===== config.mk =====
export PLATFORM = asap7
export DESIGN_NAME = wb_select_stage_flat
export DESIGN_NICKNAME = d
export VERILOG_FILES = /design/src/rtl/wb_select_stage_if.sv /design/src/rtl/wb_select_stage.sv /design/src/flat_wrapper.sv
export SDC_FILE = /design/constraint.sdc
export NUM_CORES = 1
export LEC_CHECK = 0
export ABC_AREA = 0
export CAP_MARGIN = 40
export CORE_UTILIZATION = 50
export CORNER = BC
export DETAILED_ROUTE_END_ITERATION = 8
export DONT_BUFFER_PORTS = 1
export GPL_ROUTABILITY_DRIVEN = 0
export PLACE_DENSITY = 0.68
export SYNTH_ARGS = -nofsm -noshare
export SYNTH_HDL_FRONTEND = slang
export SYNTH_SLANG_ARGS = --single-unit

===== constraint.sdc =====
# times in ps, capacitances in fF
create_clock -name clk -period 340 [get_ports clk]
set_input_delay 17 -clock clk [delete_from_list [all_inputs] [get_ports clk]]
set_output_delay 17 -clock clk [all_outputs]
set_load 1 [all_outputs]

===== src/rtl/wb_select_stage_if.sv =====
// Write-back stage bus: upstream beat (sources, destination, load controls)
// and the registered beat presented to the register file.
interface wb_select_stage_if #(
    parameter int XLEN    = 32,
    parameter int NUM_SRC = 4,
    parameter int SEL_W   = 2
);
    logic                    in_valid;
    logic                    in_ready;
    logic [SEL_W-1:0]        wd_sel;
    logic [NUM_SRC*XLEN-1:0] wd_inputs;
    logic [4:0]              rd_addr;
    logic                    rd_we;
    logic [1:0]              ld_size;
    logic                    ld_unsigned;
    logic [1:0]              ld_offset;
    logic                    out_valid;
    logic                    out_ready;
    logic [XLEN-1:0]         wd_output;
    logic [4:0]              rd_addr_q;
    logic                    rd_we_q;

    modport master (
        output in_valid, wd_sel, wd_inputs, rd_addr, rd_we,
               ld_size, ld_unsigned, ld_offset, out_ready,
        input  in_ready, out_valid, wd_output, rd_addr_q, rd_we_q
    );

    modport slave (
        input  in_valid, wd_sel, wd_inputs, rd_addr, rd_we,
               ld_size, ld_unsigned, ld_offset, out_ready,
        output in_ready, out_valid, wd_output, rd_addr_q, rd_we_q
    );
endinterface


===== src/rtl/wb_select_stage.sv =====
// Write-back source selector with load alignment/extension, x0 suppression,
// a one-entry valid/ready pipeline register and a retired-write counter.
module wb_select_stage #(
    parameter int XLEN    = 32,
    parameter int NUM_SRC = 4,
    parameter int SEL_W   = 2,
    parameter int MEM_SRC = 1
) (
    input  logic              clk,
    input  logic              rst_n,
    wb_select_stage_if.slave  bus,
    output logic              sel_err,
    output logic [31:0]       wr_count
);

    logic              sel_ok_s;
    logic              is_mem_s;
    logic [XLEN-1:0]   src_s;
    logic [7:0]        byte_s;
    logic [15:0]       half_s;
    logic [XLEN-1:0]   ld_s;
    logic [XLEN-1:0]   data_s;
    logic              we_s;
    logic              accept_s;
    logic              drain_s;

    logic              out_valid_r;
    logic [XLEN-1:0]   wd_output_r;
    logic [4:0]        rd_addr_r;
    logic              rd_we_r;
    logic              sel_err_r;
    logic [31:0]       wr_count_r;

    // Source mux; an out-of-range select yields zero
    always_comb begin
        src_s    = '0;
        sel_ok_s = (32'(bus.wd_sel) < 32'(NUM_SRC));
        is_mem_s = (32'(bus.wd_sel) == 32'(MEM_SRC));
        for (int i = 0; i < NUM_SRC; i++) begin
            src_s = (32'(bus.wd_sel) == 32'(i)) ? bus.wd_inputs[i*XLEN +: XLEN] : src_s;
        end
    end

    // Load lane extraction and sign/zero extension
    always_comb begin
        ld_s   = '0;
        byte_s = src_s[{bus.ld_offset, 3'b000} +: 8];
        half_s = src_s[{bus.ld_offset[1], 4'b0000} +: 16];
        case (bus.ld_size)
            2'b00: begin
                if (bus.ld_unsigned) begin
                    ld_s = XLEN'(byte_s);
                end else begin
                    ld_s = XLEN'($signed(byte_s));
                end
            end
            2'b01: begin
                if (bus.ld_unsigned) begin
                    ld_s = XLEN'(half_s);
                end else begin
                    ld_s = XLEN'($signed(half_s));
                end
            end
            default: begin
                if (bus.ld_unsigned) begin
                    ld_s = XLEN'(src_s[31:0]);
                end else begin
                    ld_s = XLEN'($signed(src_s[31:0]));
                end
            end
        endcase
    end

    // Final write data and enable; x0 is never written
    always_comb begin
        data_s = '0;
        we_s   = 1'b0;
        if (bus.rd_addr == 5'd0) begin
            data_s = '0;
            we_s   = 1'b0;
        end else begin
            data_s = is_mem_s ? ld_s : src_s;
            we_s   = bus.rd_we;
        end
    end

    assign accept_s     = bus.in_valid && bus.in_ready;
    assign drain_s      = out_valid_r && bus.out_ready;
    assign bus.in_ready = !out_valid_r || bus.out_ready;

    // Pipeline register, sticky select error and retired-write counter
    always_ff @(posedge clk) begin
        if (!rst_n) begin
            out_valid_r <= 1'b0;
            wd_output_r <= '0;
            rd_addr_r   <= 5'd0;
            rd_we_r     <= 1'b0;
            sel_err_r   <= 1'b0;
            wr_count_r  <= 32'd0;
        end else begin
            if (accept_s) begin
                out_valid_r <= 1'b1;
                wd_output_r <= data_s;
                rd_addr_r   <= bus.rd_addr;
                rd_we_r     <= we_s;
            end else if (drain_s) begin
                out_valid_r <= 1'b0;
            end
            if (accept_s && !sel_ok_s) begin
                sel_err_r <= 1'b1;
            end
            // Counts the beat leaving, even when a new one replaces it
            if (drain_s && rd_we_r) begin
                wr_count_r <= wr_count_r + 32'd1;
            end
        end
    end

    assign bus.out_valid = out_valid_r;
    assign bus.wd_output = wd_output_r;
    assign bus.rd_addr_q = rd_addr_r;
    assign bus.rd_we_q   = rd_we_r;
    assign sel_err       = sel_err_r;
    assign wr_count      = wr_count_r;

endmodule


===== src/flat_wrapper.sv =====
// flat-port wrapper written by rule: the top's interface ports become plain ports
module wb_select_stage_flat 
#(
    parameter int XLEN    = 32,
    parameter int NUM_SRC = 4,
    parameter int SEL_W   = 2,
    parameter int MEM_SRC = 1
)
  (clk, rst_n, sel_err, wr_count, bus_in_valid, bus_wd_sel, bus_wd_inputs, bus_rd_addr, bus_rd_we, bus_ld_size, bus_ld_unsigned, bus_ld_offset, bus_out_ready, bus_in_ready, bus_out_valid, bus_wd_output, bus_rd_addr_q, bus_rd_we_q);
  wb_select_stage_if #(.XLEN(XLEN), .NUM_SRC(NUM_SRC), .SEL_W(SEL_W)) bus_i ();
  input  logic clk;
  input  logic rst_n;
  output logic sel_err;
  output logic [31:0] wr_count;
  input wire logic [$bits(bus_i.in_valid)-1:0] bus_in_valid;
  input wire logic [$bits(bus_i.wd_sel)-1:0] bus_wd_sel;
  input wire logic [$bits(bus_i.wd_inputs)-1:0] bus_wd_inputs;
  input wire logic [$bits(bus_i.rd_addr)-1:0] bus_rd_addr;
  input wire logic [$bits(bus_i.rd_we)-1:0] bus_rd_we;
  input wire logic [$bits(bus_i.ld_size)-1:0] bus_ld_size;
  input wire logic [$bits(bus_i.ld_unsigned)-1:0] bus_ld_unsigned;
  input wire logic [$bits(bus_i.ld_offset)-1:0] bus_ld_offset;
  input wire logic [$bits(bus_i.out_ready)-1:0] bus_out_ready;
  output wire logic [$bits(bus_i.in_ready)-1:0] bus_in_ready;
  output wire logic [$bits(bus_i.out_valid)-1:0] bus_out_valid;
  output wire logic [$bits(bus_i.wd_output)-1:0] bus_wd_output;
  output wire logic [$bits(bus_i.rd_addr_q)-1:0] bus_rd_addr_q;
  output wire logic [$bits(bus_i.rd_we_q)-1:0] bus_rd_we_q;
  assign bus_i.in_valid = bus_in_valid;
  assign bus_i.wd_sel = bus_wd_sel;
  assign bus_i.wd_inputs = bus_wd_inputs;
  assign bus_i.rd_addr = bus_rd_addr;
  assign bus_i.rd_we = bus_rd_we;
  assign bus_i.ld_size = bus_ld_size;
  assign bus_i.ld_unsigned = bus_ld_unsigned;
  assign bus_i.ld_offset = bus_ld_offset;
  assign bus_i.out_ready = bus_out_ready;
  assign bus_in_ready = bus_i.in_ready;
  assign bus_out_valid = bus_i.out_valid;
  assign bus_wd_output = bus_i.wd_output;
  assign bus_rd_addr_q = bus_i.rd_addr_q;
  assign bus_rd_we_q = bus_i.rd_we_q;
  wb_select_stage #(.XLEN(XLEN), .NUM_SRC(NUM_SRC), .SEL_W(SEL_W), .MEM_SRC(MEM_SRC)) u_core (.clk(clk), .rst_n(rst_n), .bus(bus_i), .sel_err(sel_err), .wr_count(wr_count));
endmodule

==> metrics.log, run 1 <==
INFO  metric status = finished clean
INFO  metric syn-cell-area = 71.49 um^2
INFO  metric synth_cell_types = 31
INFO  metric ys_async_sr_fraction = 0%
INFO  metric chipWidth = 13.96 um
INFO  metric maxCapViolCount = 0
INFO  metric ff2ff_setup_slack = 70 ps
INFO  metric cts.sink_count = 71
INFO  metric worst_setup_path_start_kind = flop
INFO  metric count_of_pins_over_their_slew_limit = 0
INFO  metric rsz0062_at_grt = no
INFO  metric cts_buffer_depth = 2
INFO  metric finalWorstPathRequiredPeriod = 270.0 ps
INFO  metric final_layout_size_suffix_gt1_share = 33.43%
INFO  metric clock_buffers_created_by_tritoncts = 9
INFO  metric dr_total_vias = 5713
INFO  metric tritoncts = built
INFO  metric total_power = 0.0007280 W
INFO  metric fin_tns_setup = 0 ps
INFO  metric layout_worst_path_cycle_share = 79.40%
INFO  metric insertion_delay = 48 ps
INFO  metric whs = 3.142 ps
INFO  metric synthesis.instances = 642
INFO  metric starting_density_of_the_core = 51.83%
INFO  metric placement.io_buffers = 0
INFO  metric critical_path.reg2reg.endpoint = u_core.bus.wd_output[16]$_SDFFE_PN0P_
INFO  metric global_route.usage.total = 10.79%
INFO  metric floorplan.die.height = 13.96 um
INFO  metric power.ir.vdd_worst = 3690 uV
INFO  metric mappedNetlistNets = 787
INFO  metric timing.clock.skew = 3.257 ps
INFO  metric io_pins = 218
INFO  metric crit_path_start = u_core.bus.out_valid$_SDFFE_PN0P_
INFO  metric clk_root_buffer_cell = BUFx4_ASAP7_75t_R
INFO  metric crit-reg2reg-launch = u_core.bus.out_valid$_SDFFE_PN0P_
INFO  metric maximum_number_of_pins_on_one_net_before_global_route_repair = 120
INFO  metric floorplan.rows = 43
INFO  metric worst-path-max-fanout = 16
INFO  metric worst_slew_margin_rel = 24.83%
INFO  metric wl = 1756 um
INFO  metric drt_first_pass_iters = 4
INFO  metric postLayoutCoreUtil = 55.18%
INFO  metric clkSlewWorstSetupHoldPaths = 19 ps
INFO  metric synth_ff_type = DFFHQNx1_ASAP7_75t_R
INFO  metric critical_path.endpoint = u_core.bus.wd_output[16]$_SDFFE_PN0P_
INFO  metric fmax = 3704 MHz
INFO  metric synth_warnings = 1
INFO  metric post_drt_wl_per_cell = 2.351 um
INFO  metric drc = 0
INFO  metric max_slew.worst_pin.slew = 240.5 ps
INFO  metric detail-route-antenna-nets = 0
INFO  metric postCtsResizedCells = 0
INFO  metric final_design_area_no_fill = 76.11 um^2
INFO  metric syn_avg_cell_area = 0.1113 um^2
INFO  metric grt_overflow_total = 0
INFO  metric placement.cell_area = 71.18 um^2
INFO  metric layout.nets = 801
INFO  metric hpwl = 1352 um
INFO  metric ff2ff_path_depth = 6
INFO  metric grt_first_pass_wirelength = 2655 um
INFO  metric fp.coreArea = 137.9 um^2
INFO  metric htreeDepth = 3
INFO  metric antenna-diode-count = 0
INFO  metric timing.setup.critical_path_class = flop to flop
INFO  metric critPathCaptureType = flop
INFO  metric synth_sequential_area_ratio = 28.96%
INFO  metric die_area = 194.8 um^2
INFO  metric synth.ff_latch_count = 71
INFO  metric static_leakage = 45.61 nW
INFO  metric dr.first_iter.drc_count = 178
INFO  metric number_of_global_route_vias_before_repair = 5344
INFO  metric wl_m2 = 614 um
INFO  metric powerDensity = 9565 nW/um^2
INFO  metric setup-violations-final = 0
INFO  metric viasPerCell = 7.648
INFO  metric worstPathArrival = 316 ps
INFO  metric wl_m3 = 727 um
INFO  metric report.final.hold_viol_count = 0
INFO  metric worst-endpoint-required = 386 ps
INFO  metric area_growth = 6.465%
INFO  metric worst_hold_path_type = input pin to flop
INFO  metric m4_length = 261 um
## where the power goes
| part | internal, W | switching, W |
|---|---|---|
| combinational | 0.0000845 | 0.0000775 |
| sequential | 0.000332 | 0.00000696 |
| clock | 0.000101 | 0.000126 |
| total | 0.000517 | 0.000211 |
## state kept, by name, indices dropped and copies added, names as in the netlist
register              flops
u_core.bus.rd_we_q        1
u_core.bus.out_valid      1
u_core.bus.wd_output     32
u_core.wr_count          32
u_core.bus.rd_addr_q      5
## how the worst min path moves through the flow
stage                                   from                                    end  slack (ps)  cells after the start
after floorplan                 bus_in_valid      u_core.bus.out_valid$_SDFFE_PN0P_          23                      1
after global placement                 rst_n        u_core.wr_count[3]$_SDFFE_PN0P_          20                      1
after detailed placement               rst_n        u_core.wr_count[7]$_SDFFE_PN0P_          20                      1
after CTS                 bus_wd_inputs[121]  u_core.bus.wd_output[25]$_SDFFE_PN0P_         0.3                      4
after global routing           bus_wd_sel[0]   u_core.bus.wd_output[7]$_SDFFE_PN0P_        0.06                      3
final                     bus_wd_inputs[123]  u_core.bus.wd_output[27]$_SDFFE_PN0P_           3                      4
## stage by stage
step	instances	setup WS, ps
4_1_cts	744	74.57
3_3_place_gp	690	79.18
5_1_grt	747	59.67
6_report	747	70.02
2_1_floorplan	642	90.58
3_5_place_dp	690	73.45
## synth_stat cells (2+ instances only)
cell / count / area (um^2)
BUFx2_ASAP7_75t_R: 39 / 2.843
OA211x2_ASAP7_75t_R: 68 / 7.932
OR4x2_ASAP7_75t_R: 5 / 0.5832
NAND2x1_ASAP7_75t_R: 56 / 4.899
AO21x1_ASAP7_75t_R: 19 / 1.662
OAI22x1_ASAP7_75t_R: 14 / 2.041
OA21x2_ASAP7_75t_R: 17 / 1.735
AO22x1_ASAP7_75t_R: 8 / 1.050
INVx1_ASAP7_75t_R: 137 / 5.992
OR4x1_ASAP7_75t_R: 16 / 1.633
OR3x1_ASAP7_75t_R: 34 / 2.974
AOI21x1_ASAP7_75t_R: 10 / 1.166
OR5x1_ASAP7_75t_R: 4 / 0.4666
AO221x1_ASAP7_75t_R: 17 / 2.479
OAI21x1_ASAP7_75t_R: 28 / 3.266
OR2x2_ASAP7_75t_R: 21 / 1.837
XNOR2x2_ASAP7_75t_R: 13 / 2.085
AND3x1_ASAP7_75t_R: 19 / 1.662
DFFHQNx1_ASAP7_75t_R: 71 / 20.70
NOR2x1_ASAP7_75t_R: 2 / 0.1750
AND2x2_ASAP7_75t_R: 34 / 2.974
## layout by cell type (no fill, tap or decap), drive strengths merged
| cell type | n |
|---|---|
| AND2 | 34 |
| AND3 | 20 |
| AO21 | 19 |
| AO22 | 8 |
| AO221 | 17 |
| AO32 | 1 |
| AOI21 | 10 |
| AOI211 | 1 |
| BUF | 54 |
| CKINVDC | 1 |
| DFFHQN | 71 |
| INV | 141 |
| NAND2 | 57 |
| NAND3 | 1 |
| NOR2 | 2 |
| OA21 | 17 |
| OA211 | 68 |
| OAI21 | 28 |
| OAI22 | 14 |
| OR2 | 21 |
| OR3 | 35 |
| OR4 | 21 |
| OR5 | 5 |
| TIELO | 1 |
| XNOR2 | 14 |
## cells by family after synthesis
family	after synthesis	synth area share, %
flip-flops	71	28.96
XOR/XNOR	14	3.161
buffers and inverters	177	12.56
AND/OR/NAND/NOR	196	25.01
other	1	0.06119
AO/OA/AOI/OAI	183	30.25
## layer usage
metal,vias up,track usage [%],part of all wire [%]
M4,142,6.147,15
M3,491,18.79,41
M1,2200,-,-
M6,0,0,0
M2,2880,22.58,35
M7,-,0,0
M5,0,6.134,8.7
## timing repair
item	4_1_cts	5_1_grt
endpoints found under the hold margin	71	3
hold buffers	38	3
setup buffers	0	0
## area by class of cell
| type | instances | area, um^2 |
|---|---|---|
| inverter | 137 | 5.992 |
| multi-input combinational | 393 | 41.76 |
| sequential | 71 | 20.70 |
| timing repair buffer | 43 | 3.164 |
| clock inverter | 5 | 0.6707 |
| clock buffer | 11 | 1.268 |
| tap | 86 | 2.508 |
| tie | 1 | 0.04374 |
| fill | 738 | 61.82 |
## critical path, cell delays in order (launching register included)
cell and delay (ps):
DFFHQNx1_ASAP7_75t_R 49, OA21x2_ASAP7_75t_R 41, NAND2x1_ASAP7_75t_R 24, INVx1_ASAP7_75t_R 29, NAND2x2_ASAP7_75t_R 32, AOI211x1_ASAP7_75t_R 47
AO221x1_ASAP7_75t_R 37
Note: power is estimated with default switching activity, not from simulation.
==> inputs of run 2 (changes only) <==
ABC_AREA = 1   (was 0)
clock period = 270 ps   (was 340 ps; I/O delays follow)
==> run 2 against run 1 <==
  * Sequential power is 26% higher
  * Critical path depth up 2
  * Critical endpoint is now u_core.wr_count[15]$_SDFFE_PN0P_
  * Largest power group unchanged
  * Via count rose by 8.3%
  * Largest cell class unchanged
==> metrics.log, run 2 <==
INFO  metric status = finished clean (unchanged)
INFO  metric fp.coreArea = 156.3 um^2 (was 137.9 um^2)
INFO  metric global_route.usage.total = 11.03% (was 10.79%)
INFO  metric critical-path-top-delay-family = simple AND/OR/NAND/NOR gates (was compound AO/OA/AOI/OAI gates)
INFO  metric critical_path.reg2reg.endpoint = u_core.wr_count[15]$_SDFFE_PN0P_ (was u_core.bus.wd_output[16]$_SDFFE_PN0P_)
INFO  metric worst_slew_margin_rel = 64.21% (was 24.83%)
INFO  metric dr.first_iter.drc_count = 110 (was 178)
INFO  metric floorplan.rows = 46 (was 43)
INFO  metric cp.buffers_inverters = 2 (was 1)
INFO  metric worst_hold_path_type = input pin to flop (unchanged)
INFO  metric starting_density_of_the_core = 51.12% (was 51.83%)
INFO  metric synthDominantAreaCellType = DFFHQNx1_ASAP7_75t_R (unchanged)
INFO  metric whs = 1.892 ps (was 3.142 ps)
INFO  metric synthesis.instances = 700 (was 642)
INFO  metric clk_root_buffer_cell = BUFx4_ASAP7_75t_R (unchanged)
INFO  metric cts.sink_count = 71 (unchanged)
INFO  metric syn-cell-area = 79.88 um^2 (was 71.49 um^2)
INFO  metric final_common_cell = INVx1_ASAP7_75t_R (unchanged)
INFO  metric critical_path.cell_chain = INVx1 -> AND3x1 -> INVx1 -> NOR2x1 -> AND2x2 -> NAND2x1 -> OA21x2 -> NOR3x1 (was OA21x2 -> NAND2x1 -> INVx1 -> NAND2x2 -> AOI211x1 -> AO221x1)
INFO  metric worst_path_most_repeated_cell = INVx1_ASAP7_75t_R
INFO  metric wl = 1940 um (was 1756 um)
INFO  metric synth_sequential_area_ratio = 25.92% (was 28.96%)
INFO  metric commonest_cells_post_synth = INVx1_ASAP7_75t_R (102), DFFHQNx1_ASAP7_75t_R (71), AOI21x1_ASAP7_75t_R (70) (was INVx1_ASAP7_75t_R (137), DFFHQNx1_ASAP7_75t_R (71), OA211x2_ASAP7_75t_R (68))
INFO  metric ys_async_sr_fraction = 0% (unchanged)
INFO  metric synth.top_cell.area_share = 25.92% (was 28.96%)
INFO  metric grt_overflow_total = 0 (unchanged)
INFO  metric cts_buffer_depth = 2 (unchanged)
INFO  metric ff2ff_setup_slack = 46 ps (was 70 ps)
INFO  metric max_slew.worst_pin.slew = 114.5 ps (was 240.5 ps)
INFO  metric critPathCaptureType = flop (unchanged)
INFO  metric antenna-diode-count = 0 (unchanged)
INFO  metric floorplan.die.height = 14.64 um (was 13.96 um)
INFO  metric viasPerCell = 7.510 (was 7.648)
INFO  metric power.ir.vdd_worst = 3578 uV (was 3690 uV)
INFO  metric synth_cell_types = 34 (was 31)
INFO  metric powerDensity = 12300 nW/um^2 (was 9565 nW/um^2)
INFO  metric whs_path_depth = 6 (was 4)
INFO  metric timing.setup.critical_path_class = flop to flop (unchanged)
INFO  metric layout_common_cells = INVx1_ASAP7_75t_R (101), DFFHQNx1_ASAP7_75t_R (71), AOI21x1_ASAP7_75t_R (70), NOR2x1_ASAP7_75t_R (68), AO21x1_ASAP7_75t_R (58) (was INVx1_ASAP7_75t_R (137), DFFHQNx1_ASAP7_75t_R (71), OA211x2_ASAP7_75t_R (68), NAND2x1_ASAP7_75t_R (56), BUFx2_ASAP7_75t_R (41))
INFO  metric area_of_the_multi_input_gates = 50.86 um^2 (was 41.76 um^2)
INFO  metric maxCapViolCount = 0 (unchanged)
INFO  metric finalWorstPathRequiredPeriod = 223.7 ps (was 270.0 ps)
INFO  metric maximum_number_of_pins_on_one_net_before_global_route_repair = 34 (was 120)
INFO  metric worst_setup_path_start_kind = flop (unchanged)
INFO  metric clock_buffers_created_by_tritoncts = 9 (unchanged)
INFO  metric io_pins = 218 (unchanged)
INFO  metric worst-endpoint-required = 306 ps (was 386 ps)
INFO  metric layout.nets = 872 (was 801)
INFO  metric drc = 0 (unchanged)
INFO  metric setup-violations-final = 0 (unchanged)
INFO  metric min_from = bus_wd_inputs[108] (was bus_wd_inputs[123])
INFO  metric fin_tns_setup = 0 ps (unchanged)
INFO  metric insertion_delay = 47 ps (was 48 ps)
INFO  metric count_of_pins_over_their_slew_limit = 0 (unchanged)
INFO  metric final_layout_size_suffix_gt1_share = 23.77% (was 33.43%)
INFO  metric cpPeakStageDelay = 42 ps (was 49 ps)
INFO  metric synth_ff_type = DFFHQNx1_ASAP7_75t_R (unchanged)
INFO  metric hold-path-endpoint = u_core.bus.wd_output[12]$_SDFFE_PN0P_ (was u_core.bus.wd_output[27]$_SDFFE_PN0P_)
INFO  metric htreeDepth = 3 (unchanged)
INFO  metric mappedNetlistNets = 845 (was 787)
INFO  metric area_growth = 7.483% (was 6.465%)
INFO  metric synth.ff_latch_count = 71 (unchanged)
INFO  metric critical_path.slowest_cell = DFFHQNx1_ASAP7_75t_R (unchanged)
INFO  metric n_fill_cell = 854 (was 738)
INFO  metric timing.clock.skew = 2.567 ps (was 3.257 ps)
INFO  metric detail-route-antenna-nets = 0 (unchanged)
INFO  metric dr_total_vias = 6188 (was 5713)
INFO  metric tritoncts = built (unchanged)
INFO  metric worst-path-max-fanout = 8 (was 16)
INFO  metric report.final.hold_viol_count = 0 (unchanged)
INFO  metric postLayoutCoreUtil = 54.95% (was 55.18%)
INFO  metric die_area = 214.3 um^2 (was 194.8 um^2)
INFO  metric syn_avg_cell_area = 0.1141 um^2 (was 0.1113 um^2)
INFO  metric synth_warnings = 1 (unchanged)
INFO  metric worstPathArrival = 259 ps (was 316 ps)
INFO  metric static_leakage = 48.22 nW (was 45.61 nW)
INFO  metric grt_first_pass_wirelength = 3057 um (was 2655 um)
INFO  metric number_of_global_route_vias_before_repair = 6113 (was 5344)
INFO  metric fmax = 4471 MHz (was 3704 MHz)
INFO  metric clkSlewWorstSetupHoldPaths = 19 ps (about the same)
INFO  metric post_synth_main_area_contributors = DFFHQNx1_ASAP7_75t_R (26%), AOI21x1_ASAP7_75t_R (10%), NOR2x1_ASAP7_75t_R (7.4%) (was DFFHQNx1_ASAP7_75t_R (29%), OA211x2_ASAP7_75t_R (11%), INVx1_ASAP7_75t_R (8.4%))
INFO  metric post_drt_wl_per_cell = 2.354 um (was 2.351 um)
INFO  metric layout.area.seq = 20.70 um^2 (unchanged)
INFO  metric placement.io_buffers = 0 (unchanged)
INFO  metric layout_worst_path_cycle_share = 82.84% (was 79.40%)
INFO  metric rsz0062_at_grt = no (unchanged)
INFO  metric drt_first_pass_iters = 4 (unchanged)
INFO  metric hpwl = 1596 um (was 1352 um)
INFO  metric chipWidth = 14.64 um (was 13.96 um)
INFO  metric synth.most_common_cell = INVx1_ASAP7_75t_R (unchanged)
INFO  metric ff2ff_path_depth = 8 (was 6)
INFO  metric crit-reg2reg-launch = u_core.bus.out_valid$_SDFFE_PN0P_ (unchanged)
==> run 2: cell count changes after synthesis, moves of 23 or more <==
cell / delta
NOR2x1_ASAP7_75t_R: +66
OA211x2_ASAP7_75t_R: -66
AOI21x1_ASAP7_75t_R: +60
AO21x1_ASAP7_75t_R: +39
OA21x2_ASAP7_75t_R: +37
INVx1_ASAP7_75t_R: -35
OR3x1_ASAP7_75t_R: -34
OAI21x1_ASAP7_75t_R: +23
==> run 2: repair_timing <==
action,CTS,global route
hold buffers,49,1
hold endpoints to repair,62,1
setup buffers,0,0
gates resized for setup,0,0
==> run 2: cell type report <==
type,count,share of cell area (%)
sequential,71,24.11
timing repair buffer,60,5.264
inverter,104,5.366
tap,92,3.124
tie,1,0.05094
clock inverter,3,0.3566
clock buffer,13,2.496
multi-input combinational,480,59.23
==> run 2: worst max path at each step <==
stage | cells past startpoint | startpoint | endpoint
2_1_floorplan | 9 | u_core.wr_count[0]$_SDFFE_PN0P_ | u_core.wr_count[15]$_SDFFE_PN0P_
3_5_place_dp | 10 | bus_wd_sel[1] | u_core.bus.wd_output[17]$_SDFFE_PN0P_
3_3_place_gp | 10 | bus_wd_sel[0] | u_core.bus.wd_output[19]$_SDFFE_PN0P_
5_1_grt | 8 | u_core.bus.out_valid$_SDFFE_PN0P_ | u_core.wr_count[18]$_SDFFE_PN0P_
4_1_cts | 8 | u_core.bus.out_valid$_SDFFE_PN0P_ | u_core.wr_count[15]$_SDFFE_PN0P_
6_report | 8 | u_core.bus.out_valid$_SDFFE_PN0P_ | u_core.wr_count[15]$_SDFFE_PN0P_
==> run 2: cells by family (layout without fill, tap and decap cells) <==
family                 count (synthesis)  count (layout)  synth area share [%]
AO/OA/AOI/OAI                        282             282                 39.33
AND/OR/NAND/NOR                      197             197                 24.13
buffers and inverters                148             180                 10.37
flip-flops                            71              71                 25.92
other                                  1               1               0.05475
XOR/XNOR                               1               1                0.2008
==> run 2: layer usage <==
metal	vias up	wire, um	track usage [%]
M3	469	917	22.52
M7	-	0	0
M6	0	0	0
M2	3215	662	21.95
M1	2397	-	-
M4	107	262	5.770
M5	0	98	3.569
==> run 2: metrics by stage <==
stage	power, W	setup WS [ps]	area (um^2)	instances
2_1_floorplan	0.0006600	60.31	79.88	700
3_3_place_gp	0.0006582	43.30	79.77	758
3_5_place_dp	0.0006606	38.27	79.77	758
4_1_cts	0.001059	49.40	85.79	823
5_1_grt	0.001082	37.99	85.86	824
6_report	0.001056	46.34	85.86	824
==> run 2: where the power goes <==
group	internal [W]	switching (W)	total (W)
combinational	0.000108	0.000141	0.000249
clock	0.000220	0.000161	0.000381
sequential	0.000417	0.00000909	0.000426
==> run 2: tightest hold or removal path, cell delays in order <==
cell and delay [ps]:
NOR2x1_ASAP7_75t_R 5, AO21x1_ASAP7_75t_R 12, NAND2x1_ASAP7_75t_R 5, AND2x2_ASAP7_75t_R 14, OAI21x1_ASAP7_75t_R 5, AOI21x1_ASAP7_75t_R 6
==> inputs of run 3 (changes only) <==
ABC_AREA = 0   (was 1)
PLACE_DENSITY = 0.7   (was 0.68)
clock period = 180 ps   (was 270 ps; I/O delays follow)
==> run 3 against run 2 <==
  * The run now ends with negative hold slack, negative setup slack unresolved
  * Routed wire length is 5.4% lower
  * Core utilization is 7.5 points higher
  * Global-route usage hardly changed
  * Design area is 0.24% higher
  * Critical path depth is 2 lower
  * Sequential share of layout area is 0.057 points lower
  * Sequential power is 50% higher
  * Worst hold slack worse by 39 ps
  * Critical path type unchanged
==> metrics.log, run 3 (synthesis gave the netlist of run 1 again) <==
INFO  metric worst-path-max-fanout = 6 (was 8)
INFO  metric drc = 0 (unchanged)
INFO  metric viasPerCell = 7.248 (was 7.510)
INFO  metric power.ir.vdd_worst = 6930 uV (was 3578 uV)
INFO  metric static_leakage = 59.87 nW (was 48.22 nW)
INFO  metric dr_total_vias = 6117 (was 6188)
INFO  metric drt_first_pass_iters = 4 (unchanged)
INFO  metric worst_hold_path_type = input pin to flop (unchanged)
INFO  metric wl = 1836 um (was 1940 um)
INFO  metric io_pins = 218 (unchanged)
INFO  metric detail-route-antenna-nets = 0 (unchanged)
INFO  metric report.final.hold_viol_count = 40 (was 0)
INFO  metric maxCapViolCount = 0 (unchanged)
INFO  metric tritoncts = built (unchanged)
INFO  metric fin_tns_setup = -920.0 ps (was 0 ps)
INFO  metric postLayoutSetupSlackWorst = -48.95 ps (was 46.34 ps)
INFO  metric cts_buffer_depth = 2 (unchanged)
INFO  metric finalWorstPathRequiredPeriod = 228.9 ps (was 223.7 ps)
INFO  metric worstPathArrival = 269 ps (was 259 ps)
INFO  metric htreeDepth = 3 (unchanged)
INFO  metric worst_slew_margin_rel = 21.78% (was 64.21%)
INFO  metric grt_overflow_total = 0 (unchanged)
INFO  metric n_fill_cell = 705 (was 854)
INFO  metric final_layout_size_suffix_gt1_share = 42.61% (was 23.77%)
INFO  metric clk_root_buffer_cell = BUFx4_ASAP7_75t_R (unchanged)
INFO  metric grt_first_pass_wirelength = 2754 um (was 3057 um)
INFO  metric layout_common_cells = INVx1_ASAP7_75t_R (136), DFFHQNx1_ASAP7_75t_R (71), OA211x2_ASAP7_75t_R (68), BUFx2_ASAP7_75t_R (63), BUFx3_ASAP7_75t_R (62) (was INVx1_ASAP7_75t_R (101), DFFHQNx1_ASAP7_75t_R (71), AOI21x1_ASAP7_75t_R (70), NOR2x1_ASAP7_75t_R (68), AO21x1_ASAP7_75t_R (58))
INFO  metric hpwl = 1431 um (was 1596 um)
INFO  metric worst-endpoint-required = 220 ps (was 306 ps)
INFO  metric max_slew.worst_pin.slew = 250.3 ps (was 114.5 ps)
INFO  metric fmax = 4368 MHz (was 4471 MHz)
INFO  metric status = finished, violations left (was finished clean)
INFO  metric clkSlewWorstSetupHoldPaths = 20 ps (was 19 ps)
INFO  metric number_of_global_route_vias_before_repair = 5694 (was 6113)
INFO  metric count_of_pins_over_their_slew_limit = 0 (unchanged)
INFO  metric area_growth = 20.40% (was 7.483%)
INFO  metric setup-violations-final = 36 (was 0)
INFO  metric whs = -37.24 ps (was 1.892 ps)
INFO  metric placement.io_buffers = 0 (unchanged)
INFO  metric timing.setup.critical_path_class = flop to flop (unchanged)
INFO  metric starting_density_of_the_core = 51.83% (was 51.12%)
INFO  metric floorplan.die.height = 13.96 um (was 14.64 um)
INFO  metric worst_setup_path_start_kind = flop (unchanged)
INFO  metric chipWidth = 13.96 um (was 14.64 um)
INFO  metric cts.sink_count = 71 (unchanged)
INFO  metric critPathCaptureType = flop (unchanged)
INFO  metric rsz0062_at_grt = yes (was no)
INFO  metric floorplan.rows = 43 (was 46)
INFO  metric global_route.usage.total = 11.05% (was 11.03%)
INFO  metric dr.first_iter.drc_count = 176 (was 110)
INFO  metric clock_buffers_created_by_tritoncts = 9 (unchanged)
INFO  metric post_drt_wl_per_cell = 2.175 um (was 2.354 um)
INFO  metric timing.clock.skew = 3.763 ps (was 2.567 ps)
INFO  metric antenna-diode-count = 0 (unchanged)
INFO  metric insertion_delay = 48 ps (was 47 ps)
INFO  metric die_area = 194.8 um^2 (was 214.3 um^2)
INFO  metric layout.nets = 898 (was 872)
INFO  metric layout_worst_path_cycle_share = 127.2% (was 82.84%)
INFO  metric violations = negative hold slack, negative setup slack
INFO  metric fp.coreArea = 137.9 um^2 (was 156.3 um^2)
INFO  metric final_common_cell = INVx1_ASAP7_75t_R (unchanged)
INFO  metric final_design_area_no_fill = 86.07 um^2 (was 85.86 um^2)
INFO  metric powerDensity = 18280 nW/um^2 (was 12300 nW/um^2)
INFO  metric placement.cell_area = 76.89 um^2 (was 79.77 um^2)
INFO  metric maximum_number_of_pins_on_one_net_before_global_route_repair = 120 (was 34)
## run 3: changes by cell type in the layout (fill, tap and decap cells not counted), sizes merged, moves of 23 or more
| cell | previous run | this run |
|---|---|---|
| OA21 | 54 | 17 |
| OAI21 | 51 | 28 |
| INV | 107 | 140 |
| NOR2 | 69 | 2 |
| BUF | 73 | 153 |
| OA211 | 2 | 68 |
| AOI21 | 70 | 10 |
| OR3 | 0 | 35 |
| AO21 | 58 | 19 |
## run 3: layer usage
layer,vias up,routed length (um),share of wire [%],track usage [%]
M7,-,0,0,0
M6,0,0,0,0
M5,0,150,8.2,5.772
M4,131,251,14,5.820
M3,466,813,44,20.32
M2,3127,621,34,22.70
M1,2393,-,-,-
## run 3: final cells by class
class                   instances  area (um^2)  area share (%)
flip-flops and latches         71        20.70           24.06
tie cells                       1      0.04374         0.05082
clock inverters                 3       0.2916          0.3388
repair buffers                140        12.20           14.18
well taps                      86        2.508           2.914
inverters                     137        6.022           6.996
clock buffers                  13        2.260           2.626
multi-input cells             393        42.03           48.84
## run 3: what timing repair did
action,CTS,global route
hold buffers,57,7
pin swaps,29,26
endpoints found under the hold margin,69,52
setup buffers,10,11
setup endpoints to repair,27,31
gates resized for setup,11,8
## run 3: critical path, stage by stage (launching register included)
cell	delay (ps)
DFFHQNx1_ASAP7_75t_R	40
OR2x2_ASAP7_75t_R	19
OR5x2_ASAP7_75t_R	43
OR4x2_ASAP7_75t_R	33
OR5x2_ASAP7_75t_R	50
OAI21x1_ASAP7_75t_R	12
AND3x2_ASAP7_75t_R	21
## run 3: worst paths after layout
| kind | from | endpoint | slack (ps) | cells past startpoint |
|---|---|---|---|---|
| worst max register to register | u_core.wr_count[1]$_SDFFE_PN0P_ | u_core.wr_count[31]$_SDFFE_PN0P_ | -49 | 6 |
| worst max-delay path | u_core.wr_count[1]$_SDFFE_PN0P_ | u_core.wr_count[31]$_SDFFE_PN0P_ | -49 | 6 |
| worst min-delay path | rst_n | u_core.wr_count[9]$_SDFFE_PN0P_ | -37 | 1 |
| worst min register to register | u_core.bus.wd_output[5]$_SDFFE_PN0P_ | u_core.bus.wd_output[5]$_SDFFE_PN0P_ | 36 | 1 |
## run 3: per-stage QoR
| step | power [W] | std cells | util [%] | worst slack [ps] |
|---|---|---|---|---|
| finish | 0.001573 | 844 | 62.40 | -48.95 |
| global route | 0.001607 | 844 | 62.40 | -52.76 |
| CTS | 0.001567 | 832 | 61.51 | -47.34 |
| detailed placement | 0.0009601 | 751 | 55.75 | -54.15 |
| global placement | 0.0009565 | 751 | 55.75 | -51.85 |
| floorplan | 0.0009464 | 642 | - | -68.54 |
## run 3: where the power goes
part	switching, W	internal (W)
Combinational	0.000150	0.000190
Sequential	0.0000125	0.000627
Clock	0.000240	0.000354
Total	0.000403	0.00117
